===== config.mk =====
export PLATFORM = asap7
export DESIGN_NAME = mips_pipe_ctrl
export DESIGN_NICKNAME = d
export VERILOG_FILES = /design/src/rtl/mips_pkg.sv /design/src/rtl/mips_decoder.sv /design/src/rtl/mips_pipe_ctrl.sv
export SDC_FILE = /design/constraint.sdc
export NUM_CORES = 1
export LEC_CHECK = 0
export BUFFER_PORTS_ARGS = -buffer_cell BUFx2_ASAP7_75t_R
export CAP_MARGIN = 20
export CELL_PAD_IN_SITES_DETAIL_PLACEMENT = 1
export CELL_PAD_IN_SITES_GLOBAL_PLACEMENT = 1
export CORE_UTILIZATION = 41
export CORNER = BC
export CTS_CLUSTER_DIAMETER = 20
export CTS_CLUSTER_SIZE = 14
export DETAILED_ROUTE_END_ITERATION = 8
export HOLD_SLACK_MARGIN = 15.0
export PLACE_DENSITY_LB_ADDON = 0.05
export REMOVE_ABC_BUFFERS = 1
export SLEW_MARGIN = 20
export SYNTH_ARGS = -nofsm -noshare
export SYNTH_HDL_FRONTEND = slang
export SYNTH_SLANG_ARGS = --single-unit
export TNS_END_PERCENT = 100

===== constraint.sdc =====
# times in ps, capacitances in fF
create_clock -name clk -period 230 [get_ports clk]
set_input_delay 46 -clock clk [delete_from_list [all_inputs] [get_ports clk]]
set_output_delay 46 -clock clk [all_outputs]
set_load 1 [all_outputs]

===== src/rtl/mips_pkg.sv =====
// rtl/mips_pkg.sv - opcode, ALU and forwarding encodings shared by the MIPS pipeline control path
package mips_pkg;
    localparam logic [5:0] OP_RTYPE = 6'h00;
    localparam logic [5:0] OP_LW    = 6'h23;
    localparam logic [5:0] OP_SW    = 6'h2B;
    localparam logic [5:0] OP_ADDI  = 6'h08;
    localparam logic [5:0] OP_BEQ   = 6'h04;

    localparam logic [5:0] ALU_ADD  = 6'h20;
    localparam logic [5:0] ALU_SUB  = 6'h22;

    localparam logic [1:0] FWD_REG  = 2'b00;
    localparam logic [1:0] FWD_MEM  = 2'b10;
    localparam logic [1:0] FWD_WB   = 2'b01;

    // One-bit control fields produced in ID; uses_rt marks instructions that read rt as a source.
    typedef struct packed {
        logic alu_src;
        logic r_data;
        logic w_data;
        logic mem_to_reg;
        logic w_reg;
        logic branch;
        logic uses_rt;
        logic illegal;
    } ctrl_t;
endpackage


===== src/rtl/mips_decoder.sv =====
// rtl/mips_decoder.sv - combinational ID-stage decode of op/funct into the control bundle
module mips_decoder
    import mips_pkg::*;
#(
    parameter int OP_W     = 6,
    parameter int REG_AW   = 5,
    parameter int ALU_OP_W = 6
) (
    input  logic [OP_W-1:0]     op_i,
    input  logic [OP_W-1:0]     funct_i,
    input  logic [REG_AW-1:0]   rt_i,
    input  logic [REG_AW-1:0]   rd_i,
    output logic [ALU_OP_W-1:0] alu_op_o,
    output logic [REG_AW-1:0]   dst_o,
    output ctrl_t               ctrl_o
);
    always_comb begin
        alu_op_o = '0;
        dst_o    = '0;
        ctrl_o   = '0;
        case (op_i)
            OP_W'(OP_RTYPE): begin
                alu_op_o       = ALU_OP_W'(funct_i);
                dst_o          = rd_i;
                ctrl_o.w_reg   = 1'b1;
                ctrl_o.uses_rt = 1'b1;
            end
            OP_W'(OP_LW): begin
                alu_op_o          = ALU_OP_W'(ALU_ADD);
                dst_o             = rt_i;
                ctrl_o.alu_src    = 1'b1;
                ctrl_o.r_data     = 1'b1;
                ctrl_o.mem_to_reg = 1'b1;
                ctrl_o.w_reg      = 1'b1;
            end
            OP_W'(OP_SW): begin
                alu_op_o       = ALU_OP_W'(ALU_ADD);
                ctrl_o.alu_src = 1'b1;
                ctrl_o.w_data  = 1'b1;
                ctrl_o.uses_rt = 1'b1;
            end
            OP_W'(OP_ADDI): begin
                alu_op_o       = ALU_OP_W'(ALU_ADD);
                dst_o          = rt_i;
                ctrl_o.alu_src = 1'b1;
                ctrl_o.w_reg   = 1'b1;
            end
            OP_W'(OP_BEQ): begin
                alu_op_o       = ALU_OP_W'(ALU_SUB);
                ctrl_o.branch  = 1'b1;
                ctrl_o.uses_rt = 1'b1;
            end
            default: ctrl_o.illegal = 1'b1;
        endcase
        // r0 is hardwired: a zero destination is never a writer, so it never forwards or stalls
        if (dst_o == '0) ctrl_o.w_reg = 1'b0;
    end
endmodule


===== src/rtl/mips_pipe_ctrl.sv =====
// rtl/mips_pipe_ctrl.sv - pipelined EX/MEM/WB control with stall, flush and forwarding selection
module mips_pipe_ctrl
    import mips_pkg::*;
#(
    parameter int REG_AW   = 5,
    parameter int OP_W     = 6,
    parameter int ALU_OP_W = 6,
    parameter int CNT_W    = 16,
    parameter int FWD_EN   = 1
) (
    input  logic                clk,
    input  logic                rst,
    input  logic [OP_W-1:0]     op,
    input  logic [OP_W-1:0]     funct,
    input  logic [REG_AW-1:0]   id_rs,
    input  logic [REG_AW-1:0]   id_rt,
    input  logic [REG_AW-1:0]   id_rd,
    input  logic                zero,
    input  logic                dmem_ready,
    output logic                pc_write,
    output logic                ifid_write,
    output logic                ifid_flush,
    output logic                branch_taken,
    output logic [ALU_OP_W-1:0] alu_op,
    output logic                alu_src,
    output logic [1:0]          fwd_a,
    output logic [1:0]          fwd_b,
    output logic                r_data,
    output logic                w_data,
    output logic                w_reg,
    output logic [REG_AW-1:0]   wb_dst,
    output logic                mem_to_reg,
    output logic                illegal_op,
    output logic [CNT_W-1:0]    stall_cnt
);
    typedef struct packed {
        logic                valid;
        logic                alu_src;
        logic                r_data;
        logic                w_data;
        logic                mem_to_reg;
        logic                w_reg;
        logic                branch;
        logic [ALU_OP_W-1:0] alu_op;
        logic [REG_AW-1:0]   dst;
        logic [REG_AW-1:0]   rs;
        logic [REG_AW-1:0]   rt;
    } ex_t;

    typedef struct packed {
        logic              valid;
        logic              r_data;
        logic              w_data;
        logic              mem_to_reg;
        logic              w_reg;
        logic [REG_AW-1:0] dst;
    } mem_t;

    typedef struct packed {
        logic              valid;
        logic              mem_to_reg;
        logic              w_reg;
        logic [REG_AW-1:0] dst;
    } wb_t;

    logic [ALU_OP_W-1:0] id_alu_op;
    logic [REG_AW-1:0]   id_dst;
    ctrl_t               id_ctrl;

    mips_decoder #(.OP_W(OP_W), .REG_AW(REG_AW), .ALU_OP_W(ALU_OP_W)) u_decoder (
        .op_i    (op),
        .funct_i (funct),
        .rt_i    (id_rt),
        .rd_i    (id_rd),
        .alu_op_o(id_alu_op),
        .dst_o   (id_dst),
        .ctrl_o  (id_ctrl)
    );

    ex_t              ex_q, ex_d;
    mem_t             mem_q, mem_d;
    wb_t              wb_q, wb_d;
    logic             wb_hold_q, wb_hold_d;
    logic             ill_q, ill_d;
    logic [CNT_W-1:0] cnt_q, cnt_d;

    logic mem_stall, branch, ex_hit, mem_hit, hazard, data_stall;

    always_comb begin
        mem_stall  = mem_q.valid & (mem_q.r_data | mem_q.w_data) & ~dmem_ready;
        branch     = ex_q.valid & ex_q.branch & zero & ~mem_stall;
        ex_hit     = ex_q.valid & ex_q.w_reg &
                     ((ex_q.dst == id_rs) | ((ex_q.dst == id_rt) & id_ctrl.uses_rt));
        mem_hit    = mem_q.valid & mem_q.w_reg &
                     ((mem_q.dst == id_rs) | ((mem_q.dst == id_rt) & id_ctrl.uses_rt));
        hazard     = (FWD_EN != 0) ? (ex_hit & ex_q.r_data) : (ex_hit | mem_hit);
        data_stall = hazard & ~branch & ~mem_stall;
    end

    always_comb begin
        fwd_a = FWD_REG;
        fwd_b = FWD_REG;
        if ((FWD_EN != 0) && ex_q.valid) begin
            if (mem_q.valid & mem_q.w_reg & ~mem_q.r_data & (mem_q.dst == ex_q.rs)) fwd_a = FWD_MEM;
            else if (wb_q.valid & wb_q.w_reg & (wb_q.dst == ex_q.rs))               fwd_a = FWD_WB;
            if (mem_q.valid & mem_q.w_reg & ~mem_q.r_data & (mem_q.dst == ex_q.rt)) fwd_b = FWD_MEM;
            else if (wb_q.valid & wb_q.w_reg & (wb_q.dst == ex_q.rt))               fwd_b = FWD_WB;
        end
    end

    always_comb begin
        ex_d      = ex_q;
        mem_d     = mem_q;
        wb_d      = wb_q;
        ill_d     = 1'b0;
        wb_hold_d = mem_stall;
        cnt_d     = cnt_q;
        if (!mem_stall) begin
            wb_d  = '{valid: mem_q.valid, mem_to_reg: mem_q.mem_to_reg, w_reg: mem_q.w_reg, dst: mem_q.dst};
            mem_d = '{valid: ex_q.valid, r_data: ex_q.r_data, w_data: ex_q.w_data,
                      mem_to_reg: ex_q.mem_to_reg, w_reg: ex_q.w_reg, dst: ex_q.dst};
            if (branch || data_stall) begin
                ex_d.valid = 1'b0;
            end else begin
                ex_d  = '{valid: ~id_ctrl.illegal, alu_src: id_ctrl.alu_src, r_data: id_ctrl.r_data,
                          w_data: id_ctrl.w_data, mem_to_reg: id_ctrl.mem_to_reg, w_reg: id_ctrl.w_reg,
                          branch: id_ctrl.branch, alu_op: id_alu_op, dst: id_dst, rs: id_rs, rt: id_rt};
                ill_d = id_ctrl.illegal;
            end
        end
        if (!pc_write && (cnt_q != '1)) cnt_d = cnt_q + 1'b1;
    end

    always_ff @(posedge clk or posedge rst) begin
        if (rst) begin
            ex_q      <= '0;
            mem_q     <= '0;
            wb_q      <= '0;
            wb_hold_q <= 1'b0;
            ill_q     <= 1'b0;
            cnt_q     <= '0;
        end else begin
            ex_q      <= ex_d;
            mem_q     <= mem_d;
            wb_q      <= wb_d;
            wb_hold_q <= wb_hold_d;
            ill_q     <= ill_d;
            cnt_q     <= cnt_d;
        end
    end

    // A WB entry held by a memory stall has already written once; suppress the repeat.
    assign pc_write     = ~(mem_stall | data_stall);
    assign ifid_write   = ~(mem_stall | data_stall);
    assign ifid_flush   = branch;
    assign branch_taken = branch;
    assign alu_op       = ex_q.valid ? ex_q.alu_op : '0;
    assign alu_src      = ex_q.valid & ex_q.alu_src;
    assign r_data       = mem_q.valid & mem_q.r_data;
    assign w_data       = mem_q.valid & mem_q.w_data;
    assign w_reg        = wb_q.valid & wb_q.w_reg & ~wb_hold_q;
    assign wb_dst       = wb_q.valid ? wb_q.dst : '0;
    assign mem_to_reg   = wb_q.valid & wb_q.mem_to_reg;
    assign illegal_op   = ill_q;
    assign stall_cnt    = cnt_q;
endmodule

==> out/results.tsv, run 1 <==
metric	value	unit
timing.final.crit_period	260	ps
synth_compound_gate_area_share	14.7	%
cts-root-buf	BUFx4	
synthDominantAreaCellType	DFFASRHQNx1	
post_synth_instance_area	51.6	sq um
layout_setup_ws	-30.0	ps
place_worst_setup_slack	-13.8	ps
end_kind	primary output	
top_usage_layer	M2	
max_freq	3850	MHz
synth.distinct_cells	33	
design.portCount	72	
most_common_library_cell_in_the_layout_ignoring_fill_and_taps	BUFx2	
num_antenna_cells	0	
netlist.area_leader.share	45.5	%
m2_usage	18.6	%
p_per_area	11800	mW/mm^2
overall_routing_resource_usage	8.02	%
flow.area_growth_from_synthesis	34.8	%
status	complete, but fails checks	
skew	2.98	ps
number_of_filler_instances_in_the_final_layout	904	
leakagePower	43.6	nW
violations	negative setup slack	
synth_comb_area_leader	simple AND/OR/NAND/NOR gates	
sinks_on_clock_net	62	
critical_path_buf_inv_count	2	
ctsLongestPathBuffers	2	
design.die.area	175	sq um
post_synth_inst_count	342	
final.period_utilization	113	%
fp.dieW	13.2	um
first_global_vias	3683	
groute.layer.m4.usage	3.05	%
wirelength	1130	um
maxSlewHeadroom	78.2	%
critical_path_class	reg -> out	
total_power	0.824	mW
grt_pass1_wl	1810	um
fraction_of_final_layout_cells_with_drive_strength_greater_than_1	46.2	%
report.final.hold_viol_count	0	
dieHeight	13.2	um
final_core_utilization	56.2	%
worst_case_vdd_ir_drop	0.00529	V
grt_start_max_net_pins	44	
multi_input_area	25.2	sq um
synth.area.top_cells	DFFASRHQNx1 (46%), XNOR2x2 (6.8%), XOR2x2 (5.9%)	
timing.critical_path.from_type	register	
series_of_cell_instances_along_the_critical_path	XOR2x2 -> AND4x1 -> AND5x1 -> OR2x2 -> INVx3 -> BUFx3	
timing_worst_slew_pin_value	69.8	ps
register_area	23.5	sq um
maxSlewViolCount	0	
cp_data_required_time	184	ps
placement_rows	41	
yosysWarnings	1	
post_synth_and_or_nand_nor_area_fraction	19.7	%
port-buffer-count	71	
timing.max_cap.violations	0	
detailedRoute.firstIterationViolations	53	
synth_adder_area_share	0	%
htree_levels	3	
globalRouteOverflowTotal	0	
insertion_delay	46	ps
num_vias	3726	
cts_tree	built	
routed_wire_length_per_instance	1.81	um
avgSynthCellArea	0.151	sq um
number_of_flip_flops_and_latches_in_the_synthesized_netlist	62	
start_util	41.7	%
drt-vias-per-instance	5.98	
dr.pass1.iters	4	
sequential_cell_area_fraction_in_the_yosys_report	45.5	%
cpLargestDelayFamily	simple AND/OR/NAND/NOR gates	
hold_path.class	in -> reg	
ff2ff_setup_slack	-21	ps
cts_inserted_buffers	9	
drt.antenna.violating_nets	0	
cp_data_arrival_time	214	ps
worstPathMaxFanout	3	
hold-worst-slack	17.4	ps
final_cell_mix	BUFx2 (74), DFFASRHQNx1 (62), TIEHIx1 (62), BUFx3 (55), INVx1 (41)	
globalplace.congestion	0.520	
final_nets	569	
critical_path.max_stage_delay	46	ps
drc	0	
grt.m3_usage	15.7	%
unrepaired_setup_endpoints_after_global_routing	yes	
synth_xor_xnor_area_share	13.1	%
clkTransAtPathRegs	15	ps
placeableCoreArea	124	sq um
cpMaxStageDelayCell	DFFASRHQNx1	
report.final.setup_viol	24	
dp_hpwl	863	um
[power breakdown]
group	leakage (nW)	internal (mW)	switching (mW)	total, mW
logic	35.3	0.0920	0.0866	0.179
registers	6.90	0.302	0.0176	0.320
clock network	1.41	0.186	0.140	0.325
total	43.6	0.580	0.244	0.824
[area by class of cell]
cell class / count / area share, %
Inverter: 44 / 2.87
Sequential cell: 62 / 33.8
Tap cell: 82 / 3.44
Multi-Input combinational cell: 219 / 36.2
Clock buffer: 14 / 2.52
Timing Repair Buffer: 140 / 17.2
Tie cell: 62 / 3.90
[path summary, 6_finish.rpt]
check | startpoint | endpoint | cells past startpoint
setup / recovery | ex_q[12]$_DFFE_PP0P_ | ifid_write | 6
hold / removal | id_rs[2] | ex_q[7]$_DFFE_PP0P_ | 2
setup reg to reg | ex_q[12]$_DFFE_PP0P_ | stall_cnt[13]$_DFFE_PP0P_ | 9
hold reg to reg | ex_q[15]$_DFFE_PP0P_ | ex_q[15]$_DFFE_PP0P_ | 1
max in group asynchronous | rst | ex_q[21]$_DFFE_PP0P_ | 4
min in group asynchronous | rst | wb_q[7]$_DFFE_PP0N_ | 3
[per-stage QoR]
step | instance area (sq um) | instances | TNS, ps
3_5_place_dp | 64.3 | 583 | -148
2_1_floorplan | 52.7 | 387 | -3099
6_report | 69.6 | 623 | -322
4_1_cts | 67.5 | 610 | -183
5_1_grt | 69.6 | 623 | -457
3_3_place_gp | 64.3 | 583 | -112
[timing repair]
action                     4_1_cts  5_1_grt
setup endpoints to repair       10       29
cloned                           0        1
pin swaps                       16       13
hold endpoints to repair        24        2
gates resized for setup         16       19
setup buffers                    6       11
hold buffers                     7        2
[synthesized netlist by cell type]
cell         count
AO221x1          5
AO22x1           1
NAND2x1         19
XNOR2x2         22
AND5x1           4
TIEHIx1          1
DFFASRHQNx1     62
AND2x2          12
OAI21x1          4
OA21x2          28
AOI211x1         1
OR2x6            1
AND3x1          10
INVx2            1
OAI22x1          1
INVx1           42
AND4x1          14
NOR3x1           1
XNOR2x1          1
AOI21x1         20
XOR2x2          19
OR4x1            4
BUFx3            1
OA22x2           1
INVx3            1
AO21x1           6
OR3x1           12
AO21x2           1
NOR2x1          25
OR2x2            3
OR5x1            4
BUFx6f           5
BUFx2           10
[sequential cells by signal (all words and copies together), names as in the netlist]
signal,cells
wb_q,8
stall_cnt,16
illegal_op,1
ex_q,27
wb_hold_q,1
mem_q,9
[routing by layer]
layer | part of all wire, % | wire (um) | vias to the layer above
M7 | 0 | 0 | -
M6 | 0 | 0 | 0
M5 | 2.7 | 31 | 0
M4 | 7.3 | 82 | 38
M3 | 48 | 547 | 170
M2 | 41 | 468 | 2059
M1 | - | - | 1459
[cells by family (layout without fill, tap and decap cells)]
group,Yosys count,after routing
AOI/OAI and AO/OA,68,68
and+or+nand+nor,109,109
other,1,62
xor gates and xnor gates,42,42
DFF,62,62
buffers and inverters,60,198
No activity file was read; power rests on OpenSTA's default activity.
==> run 2, diff against run 1 <==
--- a/config.mk
+++ b/config.mk
@@ -9,8 +9,9 @@
 export CAP_MARGIN = 20
 export CELL_PAD_IN_SITES_DETAIL_PLACEMENT = 1
 export CELL_PAD_IN_SITES_GLOBAL_PLACEMENT = 1
-export CORE_UTILIZATION = 41
+export CORE_UTILIZATION = 42
 export CORNER = BC
+export CTS_BUF_LIST = BUFx4_ASAP7_75t_R
 export CTS_CLUSTER_DIAMETER = 20
 export CTS_CLUSTER_SIZE = 14
 export DETAILED_ROUTE_END_ITERATION = 8
==> run 2 against run 1 <==
  * The run still ends with negative setup slack unresolved
  * Cell area fell by 2.6%
  * Combinational power is essentially flat
  * Clock power shrank 20%
  * Non-clock buffer count down 8
  * Critical path type unchanged
  * Critical endpoint unchanged
==> out/results.tsv, run 2 (synthesis results as in run 1) <==
metric	value	unit
status	complete, but fails checks	
violations	negative setup slack	
worst_case_vdd_ir_drop	0.00522	V
timing.critical_path.from_type	register	
num_antenna_cells	0	
drc	0	
series_of_cell_instances_along_the_critical_path	BUFx3 -> XOR2x2 -> AND4x1 -> AO21x1 -> OR2x2 -> INVx3 -> BUFx3	
design.die.area	171	sq um
max_freq	3870	MHz
wirelength	1120	um
fp.dieW	13.1	um
first_global_vias	3713	
cts-root-buf	BUFx4	
cpMaxStageDelayCell	DFFASRHQNx1	
grt_pass1_wl	1810	um
critical_path_class	reg -> out	
placement_rows	40	
r2r_worst_path_depth	9	
largest_reg_flops	27	
worst_hold_path.num_cells	2	
layout_setup_ws	-28.3	ps
timing.max_cap.violations	0	
total_power	0.758	mW
globalplace.congestion	0.533	
port-buffer-count	71	
number_of_filler_instances_in_the_final_layout	852	
clkTransAtPathRegs	16	ps
report.final.hold_viol_count	0	
maxSlewViolCount	0	
timing_worst_slew_pin_value	54.2	ps
skew	3.15	ps
top_usage_layer	M2	
final_cell_mix	BUFx2 (74), DFFASRHQNx1 (62), TIEHIx1 (62), BUFx3 (51), INVx1 (41)	
leakagePower	41.0	nW
fraction_of_final_layout_cells_with_drive_strength_greater_than_1	44.8	%
hold-worst-slack	20.2	ps
dp_hpwl	869	um
critical-path-top-cell-by-count	BUFx3	
placeableCoreArea	119	sq um
largest_register	ex_q	
critical_path.max_stage_delay	46	ps
end_kind	primary output	
m2_usage	18.6	%
design.portCount	72	
worstPathMaxFanout	3	
num_vias	3746	
drt-vias-per-instance	6.11	
report.final.setup_viol	16	
cts_inserted_buffers	9	
sinks_on_clock_net	62	
flow.area_growth_from_synthesis	31.2	%
most_common_library_cell_in_the_layout_ignoring_fill_and_taps	BUFx2	
cts_tree	built	
htree_levels	3	
final.period_utilization	112	%
cp_data_required_time	184	ps
unrepaired_setup_endpoints_after_global_routing	yes	
drt.antenna.violating_nets	0	
timing.final.crit_period	258	ps
insertion_delay	46	ps
start_util	43.4	%
dieHeight	13.1	um
dr.pass1.iters	3	
ctsLongestPathBuffers	2	
groute.layer.m4.usage	2.75	%
grt.m3_usage	16.9	%
hold_path.class	in -> reg	
maxSlewHeadroom	83.1	%
detailedRoute.firstIterationViolations	47	
p_per_area	11200	mW/mm^2
globalRouteOverflowTotal	0	
routed_wire_length_per_instance	1.83	um
overall_routing_resource_usage	8.51	%
final_nets	561	
grt_start_max_net_pins	26	
cp_data_arrival_time	212	ps
-- run 2: changes by cell type in the layout (fill, tap and decap cells not counted), sizes merged --
cell,change
BUF,-11
INV,+3
-- run 2: metrics by stage --
stage | setup slack (ps) | instance area, sq um | std cells | setup TNS, ps | utilization [%]
floorplan | -110 | 52.7 | 387 | -3099 | -
global placement | -10.4 | 64.0 | 578 | -91.0 | 53.8
detailed placement | -12.6 | 64.0 | 578 | -124 | 53.8
CTS | -30.9 | 67.2 | 607 | -195 | 56.5
global route | -37.5 | 67.7 | 613 | -310 | 56.9
finish | -28.3 | 67.7 | 613 | -179 | 56.9
-- run 2: cell type report --
class                           instances  area [sq um]  share of cell area, %
Clock buffer                           11          1.12                   1.66
Timing Repair Buffer                  132          11.0                   16.2
Sequential cell                        62          23.5                   34.7
Tie cell                               62          2.71                   4.00
Tap cell                               80          2.33                   3.44
Inverter                               44          2.00                   2.95
Clock inverter                          3         0.175                  0.258
Multi-Input combinational cell        219          24.9                   36.8
-- run 2: per-layer routing --
metal / routed length [um] / vias to the layer above
M1: - / 1443
M5: 49 / 0
M3: 548 / 144
M6: 0 / 0
M2: 444 / 2111
M4: 78 / 48
M7: 0 / -
-- run 2: report_power, final --
| part | switching (mW) | internal, mW |
|---|---|---|
| logic | 0.0864 | 0.0920 |
| clock network | 0.142 | 0.118 |
| registers | 0.0173 | 0.302 |
-- run 2: final timing paths --
path	endpoint	slack [ps]	from
worst max-delay path	ifid_write	-28	ex_q[11]$_DFFE_PP0P_
worst min-delay path	ex_q[3]$_DFFE_PP0P_	20	id_rt[3]
worst max register to register	stall_cnt[13]$_DFFE_PP0P_	-8	ex_q[11]$_DFFE_PP0P_
worst min register to register	ex_q[15]$_DFFE_PP0P_	42	ex_q[15]$_DFFE_PP0P_
max in group asynchronous	ex_q[2]$_DFFE_PP0P_	151	rst
min in group asynchronous	stall_cnt[13]$_DFFE_PP0P_	22	rst
-- run 2: repair_timing --
item | 4_1_cts | 5_1_grt
setup buffers | 7 | 3
hold buffers | 8 | 3
pin swaps | 11 | 9
hold endpoints to repair | 22 | 3
resized for setup | 17 | 4
setup endpoints to repair | 12 | 23
-- run 2: worst max-delay path: cells and delay by family (launching register included) --
family                 cells  cell delay (ps)
buffers and inverters      3               38
flip-flops                 1               46
AO/OA/AOI/OAI              1               17
AND/OR/NAND/NOR            2               40
XOR/XNOR                   1               23
